[src/rtl/divide_32_pkg.sv]
// rtl/divide_32_pkg.sv - shared divider types, constants and ALU function selects
//
// Purpose : common definitions for the iterative divider and the ALU decode.
// Contents: div_state_t FSM encoding, DIV_WIDTH / DIV_LATENCY, the
//           DIV/DIVU/REM/REMU function-select codes and a decode helper.
package divide_32_pkg;

  localparam int DIV_WIDTH   = 32;
  localparam int DIV_LATENCY = DIV_WIDTH + 1;

  typedef enum logic [1:0] {
    IDLE   = 2'd0,
    CALC   = 2'd1,
    FINISH = 2'd2
  } div_state_t;

  // Function-select codes as carried in the instruction funct3 field.
  localparam logic [2:0] FSEL_DIV  = 3'b100;
  localparam logic [2:0] FSEL_DIVU = 3'b101;
  localparam logic [2:0] FSEL_REM  = 3'b110;
  localparam logic [2:0] FSEL_REMU = 3'b111;

  // Signed operations are the even encodings (DIV, REM).
  function automatic logic div_is_signed(input logic [2:0] fsel);
    return (fsel == FSEL_DIV) || (fsel == FSEL_REM);
  endfunction

endpackage

[src/rtl/divide_32_step.sv]
// rtl/divide_32_step.sv - one restoring-division iteration on {rem, quo}
//
// Purpose : combinational shift / trial-subtract / select for one quotient bit.
// Ports   : i_rem, i_quo  - current partial remainder and quotient register
//           i_divisor     - divisor magnitude
//           o_rem, o_quo  - register contents after this iteration
module div_step #(
  parameter int WIDTH = 32
) (
  input  logic [WIDTH-1:0] i_rem,
  input  logic [WIDTH-1:0] i_quo,
  input  logic [WIDTH-1:0] i_divisor,
  output logic [WIDTH-1:0] o_rem,
  output logic [WIDTH-1:0] o_quo
);

  // Shifted remainder needs WIDTH+1 bits: 2*rem+1 can exceed WIDTH bits.
  logic [WIDTH:0]   w_shift;
  logic             w_fits;
  logic [WIDTH-1:0] w_trial;

  assign w_shift = {i_rem, i_quo[WIDTH-1]};
  assign w_fits  = (w_shift >= {1'b0, i_divisor});
  // When the divisor fits the difference is below the divisor, so the
  // modulo-2^WIDTH subtract is exact.
  assign w_trial = w_shift[WIDTH-1:0] - i_divisor;

  assign o_rem = w_fits ? w_trial : w_shift[WIDTH-1:0];
  assign o_quo = {i_quo[WIDTH-2:0], w_fits};

endmodule

[src/rtl/divide_32.sv]
// rtl/divide_32.sv - iterative signed/unsigned restoring divider, one bit per clock
//
// Purpose : quotient and remainder for DIV/DIVU/REM/REMU with start/done handshake.
// Ports   : clk, rst_n            - clock, async active-low reset
//           i_start, i_signed_op  - request (sampled in IDLE), signed select
//           i_dividend, i_divisor - operands, sampled with i_start
//           o_quotient, o_remainder, o_div_by_zero - results, held until next finish
//           o_busy                - high from the cycle after accept until done
//           o_done                - single-cycle pulse, results valid
module divide_32
  import divide_32_pkg::*;
#(
  parameter int WIDTH = DIV_WIDTH
) (
  input  logic             clk,
  input  logic             rst_n,
  input  logic             i_start,
  input  logic             i_signed_op,
  input  logic [WIDTH-1:0] i_dividend,
  input  logic [WIDTH-1:0] i_divisor,
  output logic [WIDTH-1:0] o_quotient,
  output logic [WIDTH-1:0] o_remainder,
  output logic             o_busy,
  output logic             o_done,
  output logic             o_div_by_zero
);

  localparam int              CW       = $clog2(WIDTH);
  localparam logic [CW-1:0]   CNT_INIT = CW'(WIDTH - 1);

  div_state_t       r_state;
  div_state_t       w_next_state;

  logic [WIDTH-1:0] r_rem;
  logic [WIDTH-1:0] r_quo;
  logic [WIDTH-1:0] r_dvsr;
  logic [CW-1:0]    r_cnt;
  logic             r_q_neg;
  logic             r_r_neg;
  logic             r_zero;

  logic [WIDTH-1:0] r_quotient;
  logic [WIDTH-1:0] r_remainder;
  logic             r_done;
  logic             r_dbz;

  logic             w_dvd_neg;
  logic             w_dvs_neg;
  logic [WIDTH-1:0] w_dvd_mag;
  logic [WIDTH-1:0] w_dvs_mag;
  logic [WIDTH-1:0] w_rem_nxt;
  logic [WIDTH-1:0] w_quo_nxt;

  // Operand magnitudes; the most negative value maps to itself, which is
  // the correct unsigned magnitude 2^(WIDTH-1).
  assign w_dvd_neg = i_signed_op & i_dividend[WIDTH-1];
  assign w_dvs_neg = i_signed_op & i_divisor[WIDTH-1];
  assign w_dvd_mag = w_dvd_neg ? (~i_dividend + 1'b1) : i_dividend;
  assign w_dvs_mag = w_dvs_neg ? (~i_divisor + 1'b1) : i_divisor;

  div_step #(
    .WIDTH(WIDTH)
  ) u_step (
    .i_rem    (r_rem),
    .i_quo    (r_quo),
    .i_divisor(r_dvsr),
    .o_rem    (w_rem_nxt),
    .o_quo    (w_quo_nxt)
  );

  always_ff @(posedge clk or negedge rst_n) begin
    if (!rst_n) begin
      r_state <= IDLE;
    end else begin
      r_state <= w_next_state;
    end
  end

  always_comb begin
    w_next_state = r_state;
    case (r_state)
      IDLE:    if (i_start) w_next_state = CALC;
      CALC:    if (r_cnt == '0) w_next_state = FINISH;
      FINISH:  w_next_state = IDLE;
      default: w_next_state = IDLE;
    endcase
  end

  always_ff @(posedge clk or negedge rst_n) begin
    if (!rst_n) begin
      r_rem       <= '0;
      r_quo       <= '0;
      r_dvsr      <= '0;
      r_cnt       <= '0;
      r_q_neg     <= 1'b0;
      r_r_neg     <= 1'b0;
      r_zero      <= 1'b0;
      r_quotient  <= '0;
      r_remainder <= '0;
      r_done      <= 1'b0;
      r_dbz       <= 1'b0;
    end else begin
      r_done <= 1'b0;
      case (r_state)
        IDLE: begin
          if (i_start) begin
            r_rem   <= '0;
            r_quo   <= w_dvd_mag;
            r_dvsr  <= w_dvs_mag;
            r_cnt   <= CNT_INIT;
            r_q_neg <= w_dvd_neg ^ w_dvs_neg;
            r_r_neg <= w_dvd_neg;
            r_zero  <= (i_divisor == '0);
          end
        end
        CALC: begin
          r_rem <= w_rem_nxt;
          r_quo <= w_quo_nxt;
          r_cnt <= r_cnt - 1'b1;
        end
        FINISH: begin
          // A zero divisor leaves |dividend| in rem, so the normal sign
          // correction already restores the original dividend; only the
          // quotient needs forcing to all ones.
          if (r_zero) begin
            r_quotient <= '1;
          end else begin
            r_quotient <= r_q_neg ? (~r_quo + 1'b1) : r_quo;
          end
          r_remainder <= r_r_neg ? (~r_rem + 1'b1) : r_rem;
          r_dbz       <= r_zero;
          r_done      <= 1'b1;
        end
        default: begin
          r_done <= 1'b0;
        end
      endcase
    end
  end

  assign o_busy        = (r_state != IDLE);
  assign o_done        = r_done;
  assign o_quotient    = r_quotient;
  assign o_remainder   = r_remainder;
  assign o_div_by_zero = r_dbz;

endmodule

[config.mk]
export PLATFORM = ihp-sg13g2
export DESIGN_NAME = divide_32
export DESIGN_NICKNAME = d
export VERILOG_FILES = /design/src/rtl/divide_32_pkg.sv /design/src/rtl/divide_32_step.sv /design/src/rtl/divide_32.sv
export SDC_FILE = /design/constraint.sdc
export NUM_CORES = 1
export LEC_CHECK = 0
export BUFFER_PORTS_ARGS = -buffer_cell sg13g2_buf_1
export CORE_MARGIN = 25
export CORE_UTILIZATION = 30
export DETAILED_ROUTE_END_ITERATION = 8
export SLEW_MARGIN = 5
export SYNTH_ARGS = -nofsm -noshare
export SYNTH_HDL_FRONTEND = slang
export SYNTH_SLANG_ARGS = --single-unit
[constraint.sdc]
create_clock -name clk -period 2.5 [get_ports clk]
set_input_delay 0.125 -clock clk [delete_from_list [all_inputs] [get_ports clk]]
set_output_delay 0.125 -clock clk [all_outputs]
set_load 0.1 [all_outputs]
==> results of run 1 <==
==> worst max path at each step <==
stage | start | end | slack [ns] | depth (start not counted)
finish | r_rem[2] | o_remainder[31] | 0.12 | 11
global route | r_rem[2] | o_remainder[31] | -0.09 | 11
CTS | r_rem[2] | o_remainder[31] | 0.09 | 11
detailed placement | i_divisor[1] | r_zero | 0.02 | 12
global placement | i_divisor[1] | r_dvsr[31] | 0.02 | 12
floorplan | r_rem[0] | o_remainder[31] | 0.39 | 13
==> flip-flops by register name, summed over array words and instances (netlist names) <==
register,cells
r_rem,32
r_zero,1
r_cnt,5
o_div_by_zero,1
r_state,2
o_remainder,32
r_quo,32
r_r_neg,1
o_quotient,32
r_dvsr,32
r_q_neg,1
o_done,1
==> worst reg2reg max path, stage by stage, from the launching register on <==
cell      delay, ns
dfrbpq_1       0.24
nor3_2         0.17
nand4_1        0.18
or4_2          0.30
or4_1          0.21
nand3b_1       0.17
or3_2          0.24
or3_2          0.19
or3_1          0.16
o21ai_1        0.12
xnor2_1        0.19
o21ai_1        0.08
==> power by group through the flow <==
| stage | clock (mW) | combinational [mW] | sequential (mW) |
|---|---|---|---|
| after floorplan | 0 | 4.90 | 5.97 |
| after global placement | 0 | 6.00 | 5.86 |
| after detailed placement | 0 | 6.11 | 5.90 |
| after CTS | 2.88 | 6.18 | 5.87 |
| after global routing | 3.00 | 6.84 | 5.98 |
| final | 2.85 | 6.21 | 5.87 |
==> logic make-up after synthesis <==
kind of cell,Yosys count
flops,172
xor+xnor,178
buf+inv,222
compound gates,350
simple gates,514
mux,5
==> repair_timing <==
action                     4_1_cts  5_1_grt
setup buffers                    0        9
hold buffers                    29        0
setup endpoints to repair        0       23
hold endpoints to repair        29        0
==> layout by cell type (no fill, tap or decap), drive strengths merged <==
master         n
nand4          9
dfrbpq       172
or3           13
buf          349
nor3          40
a21o          17
a21oi         38
xor2          78
o21ai        191
nand2        194
mux2           5
and2          13
a22oi         68
nand2b        48
nor4          20
or4           10
and3           5
nor2b         40
dlygate4sd3   29
nand3b         5
nand3         28
a221oi        36
xnor2        100
inv          105
and4           3
nor2          73
or2           13
==> per-layer routing <==
metal	global-route usage	up-vias	part of all wire
Metal1	-	5506	-
Metal2	0.1571	4898	0.53
Metal3	0.1051	214	0.45
Metal4	0.002627	4	0.027
Metal5	0	-	0.00099
==> final cells by class <==
class | instances | area share
flip-flops and latches | 172 | 0.3514
clock inverters | 12 | 0.002724
repair buffers | 329 | 0.1134
multi-input cells | 1047 | 0.4484
inverters | 93 | 0.02134
clock buffers | 49 | 0.06273
==> per-stage QoR <==
stage          utilization  setup TNS, ns  std cells
2_1_floorplan            -              0       1441
3_3_place_gp        0.3169              0       1603
3_5_place_dp        0.3169              0       1603
4_1_cts             0.3465              0       1693
5_1_grt             0.3476        -0.1211       1702
6_report            0.3476              0       1702
==> flow_summary.yaml, run 1 <==
sta:
  hold_viol: 0
  fmax_mhz: 419.5
  grt_setup_unrepaired: "yes"
  fin_hold_ws_ns: 0.02957
  relSlewSlack: 0.7947
  min_period_ns: 2.384
  fin_ws_ns: 0.1162
  worstMarginPinSlew_ns: 0.5149
  setup_viol: 0
  finClkSkew_ns: 0.009218
  slew_violations: 0
  drv_fanout: 1
  fin_crit_sh: 0.9535
pwr:
  powerDensity_mw_per_mm2: 622.4
  power_frac_seq: 0.393
  clockPowerShare: 0.191
  p_sw_mw: 5.363
  p_comb_frac: 0.416
  p_int_mw: 9.556
  netSwitchingFraction: 0.3594
  leakage_nw: 2939
  power_mw: 14.92
  irDropWorstVdd_mv: 9.577
synth:
  synth_cell_types: 38
  ys_top_cells_by_count: "nand2_1 (193), o21ai_1 (191), dfrbpq_1 (172)"
  synth_top_cell_area_share: 0.3989
  synth_comb_area_leader: "simple AND/OR/NAND/NOR gates"
  ys_warn_count: 1
  synth-xor-area-share: 0.1223
  yosys.area.top_type: "dfrbpq_1"
  ys_seq_area_frac: 0.3989
  syn-num-nets: 1509
  synth_ff_type: "dfrbpq_1"
  avgSynthCellArea_um2: 14.66
  synth_cells: 1441
  synth_mux_area_frac: 0.004380
  syn_area_mm2: 0.02113
  synth_compound_area_frac: 0.1685
  synth-seq-cells: 172
  synth.most_common_cell: "nand2_1"
  synth.area.top_cells: "dfrbpq_1 (40%), o21ai_1 (8.2%), xnor2_1 (6.9%), nand2_1 (6.6%), xor2_1 (5.4%)"
  synthSimpleGateAreaFrac: 0.2136
setup_path:
  worst_ep_required_time_ns: 2.75
  crit_path_top_delay_cell: "or4_2"
  critPathTopFamily: "simple AND/OR/NAND/NOR gates"
  cp_max_fo: 7
  start_kind: "register"
  cp_num_buf_inv: 0
  cp.arrival_ns: 2.63
  regToRegStartpoint: "r_rem[2]"
  worst-r2r-setup-slack_ns: 0.12
  critical_path.max_stage_delay_ns: 0.30
  critPathKind: "reg -> reg"
  end_kind: "register"
  r2r_cells: 11
  path_cells: "nor3_2 -> nand4_1 -> or4_2 -> or4_1 -> nand3b_1 -> or3_2 -> or3_2 -> or3_1 -> o21ai_1 -> xnor2_1 -> o21ai_1"
  r2r_end: "o_remainder[31]"
hold_path:
  hp-start: "i_divisor[20]"
  min_to: "r_dvsr[20]"
  whs_path_depth: 3
  hold_path_class: "in -> reg"
placement:
  gp_congestion: 0.5388
  placed_area_mm2: 0.02186
  pre_cts_slack_ns: 0.02192
  dp_hpwl_um: 39550
  port_buffers: 134
floorplanning:
  die-area_mm2: 0.09946
  core-area_mm2: 0.06898
  die_x_um: 315.4
  core.rowCount: 69
  initial_core_util: 0.3063
  dieHeight_um: 315.4
  ioPinCount: 135
  taps: 0
clock_network:
  htree_levels: 5
  cts_root_buf: "buf_8"
  cts_inserted_buffers: 49
  clk_path_buf_depth: 3
  cts_tree: "done"
  cts.sinks: 172
  clk_pin_slew_ns: 0.03
  clkLatencyLatePin_ns: 0.38
  cts_resized: 0
detailed_routing:
  wirelength_um: 49350
  dr_wl_metal3_um: 22010
  final_antenna_net_count: 0
  wl_metal4_um: 1311
  wl_per_cell_um: 29.00
  drt_iter0_markers: 545
  route.detailed.drc: 0
  firstDrtPassIters: 5
  vias: 10620
  metal2_length_um: 25980
  routed_via_density: 6.241
grt:
  grt_max_degree: 17
  grt_pass1_wl_um: 75030
  grt_antenna_before_repair: 0
  grt_pass1_vias: 10730
  gr-total-overflow: 0
  track_usage: 0.06488
outcome:
  outcome: "complete, but fails checks"
  violations: "max-fanout violations"
job:
  maxCapViolations: 0
finish:
  seqCellArea_mm2: 0.008426
  n_fill_cell: 4479
  drive_gt1_frac: 0.05229
  multiInputGateArea_mm2: 0.01075
  final_cell_area_mm2: 0.02398
  insertedDiodeCount: 0
  final_nets: 1760
  syn2layout_area_growth_pct: 13.49
Power figures use the tool's default switching activity.
==> inputs of run 2 (changes only) <==
RECOVER_POWER = 100   (was not set)
==> flow_summary.yaml, run 2 (same netlist as run 1, synthesis figures left out) <==
finish:
  syn2layout_area_growth_pct: 13.13
  n_fill_cell: 4492
  final_nets: 1760
  mostFrequentLayoutCell: "buf_1"
  layout_common_cells: "buf_1 (290), nand2_1 (193), o21ai_1 (191), dfrbpq_1 (172), inv_1 (104)"
  drive_gt1_frac: 0.04524
  utilization: 0.3465
  insertedDiodeCount: 0
setup_path:
  worst-r2r-setup-slack_ns: 0.09
  worst_ep_required_time_ns: 2.75
  end_kind: "register"
  regToRegStartpoint: "r_quo[0]"
  r2r_cells: 12
  critPathKind: "reg -> reg"
  cp_max_fo: 7
  start_kind: "register"
  cp.arrival_ns: 2.66
  r2r_end: "o_quotient[27]"
hold_path:
  whs_path_depth: 3
  min_to: "r_dvsr[20]"
  hp-start: "i_divisor[20]"
  hold_path_class: "in -> reg"
detailed_routing:
  routed_via_density: 6.212
  wirelength_um: 49310
  final_antenna_net_count: 0
  drt_iter0_markers: 552
  vias: 10570
  firstDrtPassIters: 5
  wl_per_cell_um: 28.97
  route.detailed.drc: 0
floorplanning:
  die-area_mm2: 0.09946
  taps: 0
  dieHeight_um: 315.4
  core-area_mm2: 0.06898
  ioPinCount: 135
  initial_core_util: 0.3063
  die_x_um: 315.4
  core.rowCount: 69
clock_network:
  clk_path_buf_depth: 3
  cts_tree: "done"
  cts_root_buf: "buf_8"
  cts_resized: 0
  htree_levels: 5
  cts.sinks: 172
  clkLatencyLatePin_ns: 0.38
  cts_inserted_buffers: 49
  clk_pin_slew_ns: 0.03
sta:
  fmax_mhz: 415.1
  fin_crit_sh: 0.9635
  grt_setup_unrepaired: "yes"
  worstMarginPinSlew_ns: 0.5149
  slew_violations: 0
  hold_viol: 0
  finClkSkew_ns: 0.008790
  setup_viol: 0
  min_period_ns: 2.409
  drv_fanout: 1
  relSlewSlack: 0.7947
  fin_hold_ws_ns: 0.02860
  setup_tns_ns: 0
pwr:
  irDropWorstVdd_mv: 9.601
  leakage_nw: 2940
  powerDensity_mw_per_mm2: 623.2
  power_mw: 14.90
outcome:
  violations: "max-fanout violations"
  outcome: "complete, but fails checks"
grt:
  grt_pass1_wl_um: 75030
  track_usage: 0.06488
  gr-total-overflow: 0
  grt_pass1_vias: 10730
  grt_antenna_before_repair: 0
  grt_max_degree: 17
placement:
  port_buffers: 134
  dp_hpwl_um: 39550
  gp_congestion: 0.5388
job:
  maxCapViolations: 0
run 2: changes by cell type in the layout (fill, tap and decap cells not counted):
cell,delta
buf_2,-5
buf_4,-2
nor3_2,-2
nor4_1,+2
nor3_1,+2
buf_8,-1
buf_1,+8
nor4_2,-2
run 2: timing repair:
item / CTS / global route
setup endpoints to repair: 0 / 23
setup buffers: 0 / 9
hold buffers: 29 / 0
endpoints found under the hold margin: 29 / 0
run 2: cell type report:
type	count	area, um2	area share
clock inverter	12	65.32	0.002733
sequential	172	8426	0.3525
inverter	93	511.7	0.02141
clock buffer	49	1504	0.06293
multi-input combinational	1047	10710	0.4483
timing repair buffer	329	2680	0.1121
run 2: routing by layer:
metal   vias to the layer above  wire (um)  global-route usage
Metal5                        -         49                   0
Metal4                        4       1403            0.002627
Metal3                      229      22010              0.1051
Metal1                     5502          -                   -
Metal2                     4837      25850              0.1571
run 2: worst max-delay path by stage:
stage / from / end / slack, ns / cells after the start
after global placement: i_divisor[1] / r_dvsr[31] / 0.02 / 12
final: r_quo[0] / o_quotient[27] / 0.09 / 12
after CTS: r_rem[2] / o_remainder[31] / 0.09 / 11
after floorplan: r_rem[0] / o_remainder[31] / 0.39 / 13
after detailed placement: i_divisor[1] / r_zero / 0.02 / 12
after global routing: r_quo[0] / o_quotient[31] / -0.09 / 12
run 2: critical path, cell delays in order, from the launching register on:
cell      delay, ns
dfrbpq_1       0.25
or4_1          0.29
nor4_2         0.17
nand4_1        0.25
nor4_2         0.15
buf_1          0.15
nand2_2        0.10
nor4_1         0.24
nor2b_1        0.20
nand2b_1       0.10
o21ai_1        0.14
xor2_1         0.18
a22oi_1        0.07
run 2: report_power, final:
part	internal [mW]	total [mW]	switching [mW]
combinational	2.51	6.18	3.66
sequential	5.11	5.86	0.757
clock	1.91	2.85	0.937
run 2: stage by stage:
stage / instance area, um2 / setup slack [ns] / cells
CTS: 23900 / 0.08801 / 1693
detailed placement: 21860 / 0.02192 / 1603
global placement: 21860 / 0.01782 / 1603
global route: 23900 / -0.08770 / 1702
finish: 23900 / 0.09115 / 1702
floorplan: 21130 / 0.3856 / 1441
==> inputs of run 3 (changes only) <==
clock period = 3 ns   (was 2.5 ns; I/O delays follow)
==> flow_summary.yaml, run 3 (same netlist as run 1, synthesis figures left out) <==
outcome:
  outcome: "complete, but fails checks"
  violations: "max-fanout violations"
setup_path:
  worst_ep_required_time_ns: 3.24
  cp.arrival_ns: 2.94
  start_kind: "register"
  cp_max_fo: 7
  end_kind: "register"
  critPathKind: "reg -> reg"
finish:
  insertedDiodeCount: 0
  final_nets: 1711
  drive_gt1_frac: 0.03811
  syn2layout_area_growth_pct: 10.42
  utilization: 0.3382
  n_fill_cell: 4526
  mostFrequentLayoutCell: "buf_1"
  layout_common_cells: "buf_1 (268), nand2_1 (193), o21ai_1 (191), dfrbpq_1 (172), inv_1 (104)"
sta:
  fmax_mhz: 370.8
  setup_tns_ns: 0
  worstMarginPinSlew_ns: 0.4715
  fin_ws_ns: 0.3028
  relSlewSlack: 0.8120
  drv_fanout: 1
  fin_hold_ws_ns: 0.02872
  min_period_ns: 2.697
  slew_violations: 0
  fin_crit_sh: 0.8991
  hold_viol: 0
  grt_setup_unrepaired: "no"
  finClkSkew_ns: 0.007758
  setup_viol: 0
clock_network:
  clk_pin_slew_ns: 0.03
  cts_hold_buf: 12
  clkLatencyLatePin_ns: 0.37
  cts.sinks: 172
  cts_tree: "done"
  cts_inserted_buffers: 49
  postCtsSetupBuffers: 0
  cts_root_buf: "buf_8"
  htree_levels: 5
  clk_path_buf_depth: 3
  cts_resized: 0
detailed_routing:
  final_antenna_net_count: 0
  wl_per_cell_um: 29.34
  firstDrtPassIters: 5
  routed_via_density: 6.312
  vias: 10430
  route.detailed.drc: 0
  drt_iter0_markers: 521
  wirelength_um: 48500
floorplanning:
  die-area_mm2: 0.09946
  ioPinCount: 135
  dieHeight_um: 315.4
  taps: 0
  core.rowCount: 69
  initial_core_util: 0.3063
  core-area_mm2: 0.06898
  die_x_um: 315.4
placement:
  port_buffers: 134
  pre_cts_slack_ns: 0.3515
  gp_congestion: 0.5299
  dp_hpwl_um: 38650
grt:
  grt_max_degree: 17
  gr-total-overflow: 0
  grt_pass1_vias: 10660
  grt_antenna_before_repair: 0
  grt_pass1_wl_um: 74110
  track_usage: 0.06345
job:
  maxCapViolations: 0
pwr:
  powerDensity_mw_per_mm2: 527.2
  irDropWorstVdd_mv: 9.935
  leakage_nw: 2970
  power_mw: 12.30
hold_path:
  hold_path_class: "in -> reg"
[run 3: cell count changes in the layout (fill, tap and decap cells not counted)]
cell and change:
a21oi_1 +1, a21oi_2 -1, buf_1 -22, buf_2 -8
buf_4 -2, dlygate4sd3_1 -17, nor3_1 +1, nor3_2 -1
nor4_1 +2, nor4_2 -2
[run 3: metal layers]
layer | routed length (um) | global-route usage
Metal2 | 25550 | 0.1504
Metal3 | 22160 | 0.1059
Metal4 | 787 | 0.001809
Metal5 | 0 | 0
[run 3: final cells by class]
cell class / count / area [um2] / share of cell area
Clock buffer: 49 / 1504 / 0.06448
Clock inverter: 12 / 65.32 / 0.002800
Inverter: 93 / 511.7 / 0.02193
Multi-Input combinational cell: 1047 / 10680 / 0.4578
Sequential cell: 172 / 8426 / 0.3612
Timing Repair Buffer: 280 / 2141 / 0.09178
[run 3: worst paths after layout]
| kind | from | slack [ns] | depth (start not counted) | endpoint |
|---|---|---|---|---|
| hold / removal | i_dividend[24] | 0.03 | 4 | r_quo[24] |
| setup / recovery | r_quo[0] | 0.30 | 11 | o_quotient[31] |
| setup reg to reg | r_quo[0] | 0.30 | 11 | o_quotient[31] |
| hold reg to reg | o_remainder[14] | 0.28 | 2 | o_remainder[14] |
| min in group asynchronous | rst_n | 0.29 | 2 | r_dvsr[22] |
| max in group asynchronous | rst_n | 1.70 | 5 | r_state[1] |
[run 3: per-stage QoR]
step / instance area (um2) / std cells
after floorplan: 21130 / 1441
after global placement: 21640 / 1580
after detailed placement: 21640 / 1580
after CTS: 23400 / 1653
after global routing: 23330 / 1653
final: 23330 / 1653
[run 3: power breakdown]
| group | internal [mW] | switching [mW] |
|---|---|---|
| combinational | 2.00 | 3.00 |
| clock | 1.59 | 0.784 |
| sequential | 4.26 | 0.661 |
[run 3: critical path, cell delays in order (launching register included)]
cell	delay (ns)
dfrbpq_1	0.24
or4_1	0.28
nor4_1	0.24
nand4_1	0.26
nor4_1	0.42
nand2_2	0.17
or3_1	0.23
nor4_1	0.27
nand2b_1	0.13
o21ai_1	0.12
xor2_1	0.14
a22oi_1	0.06
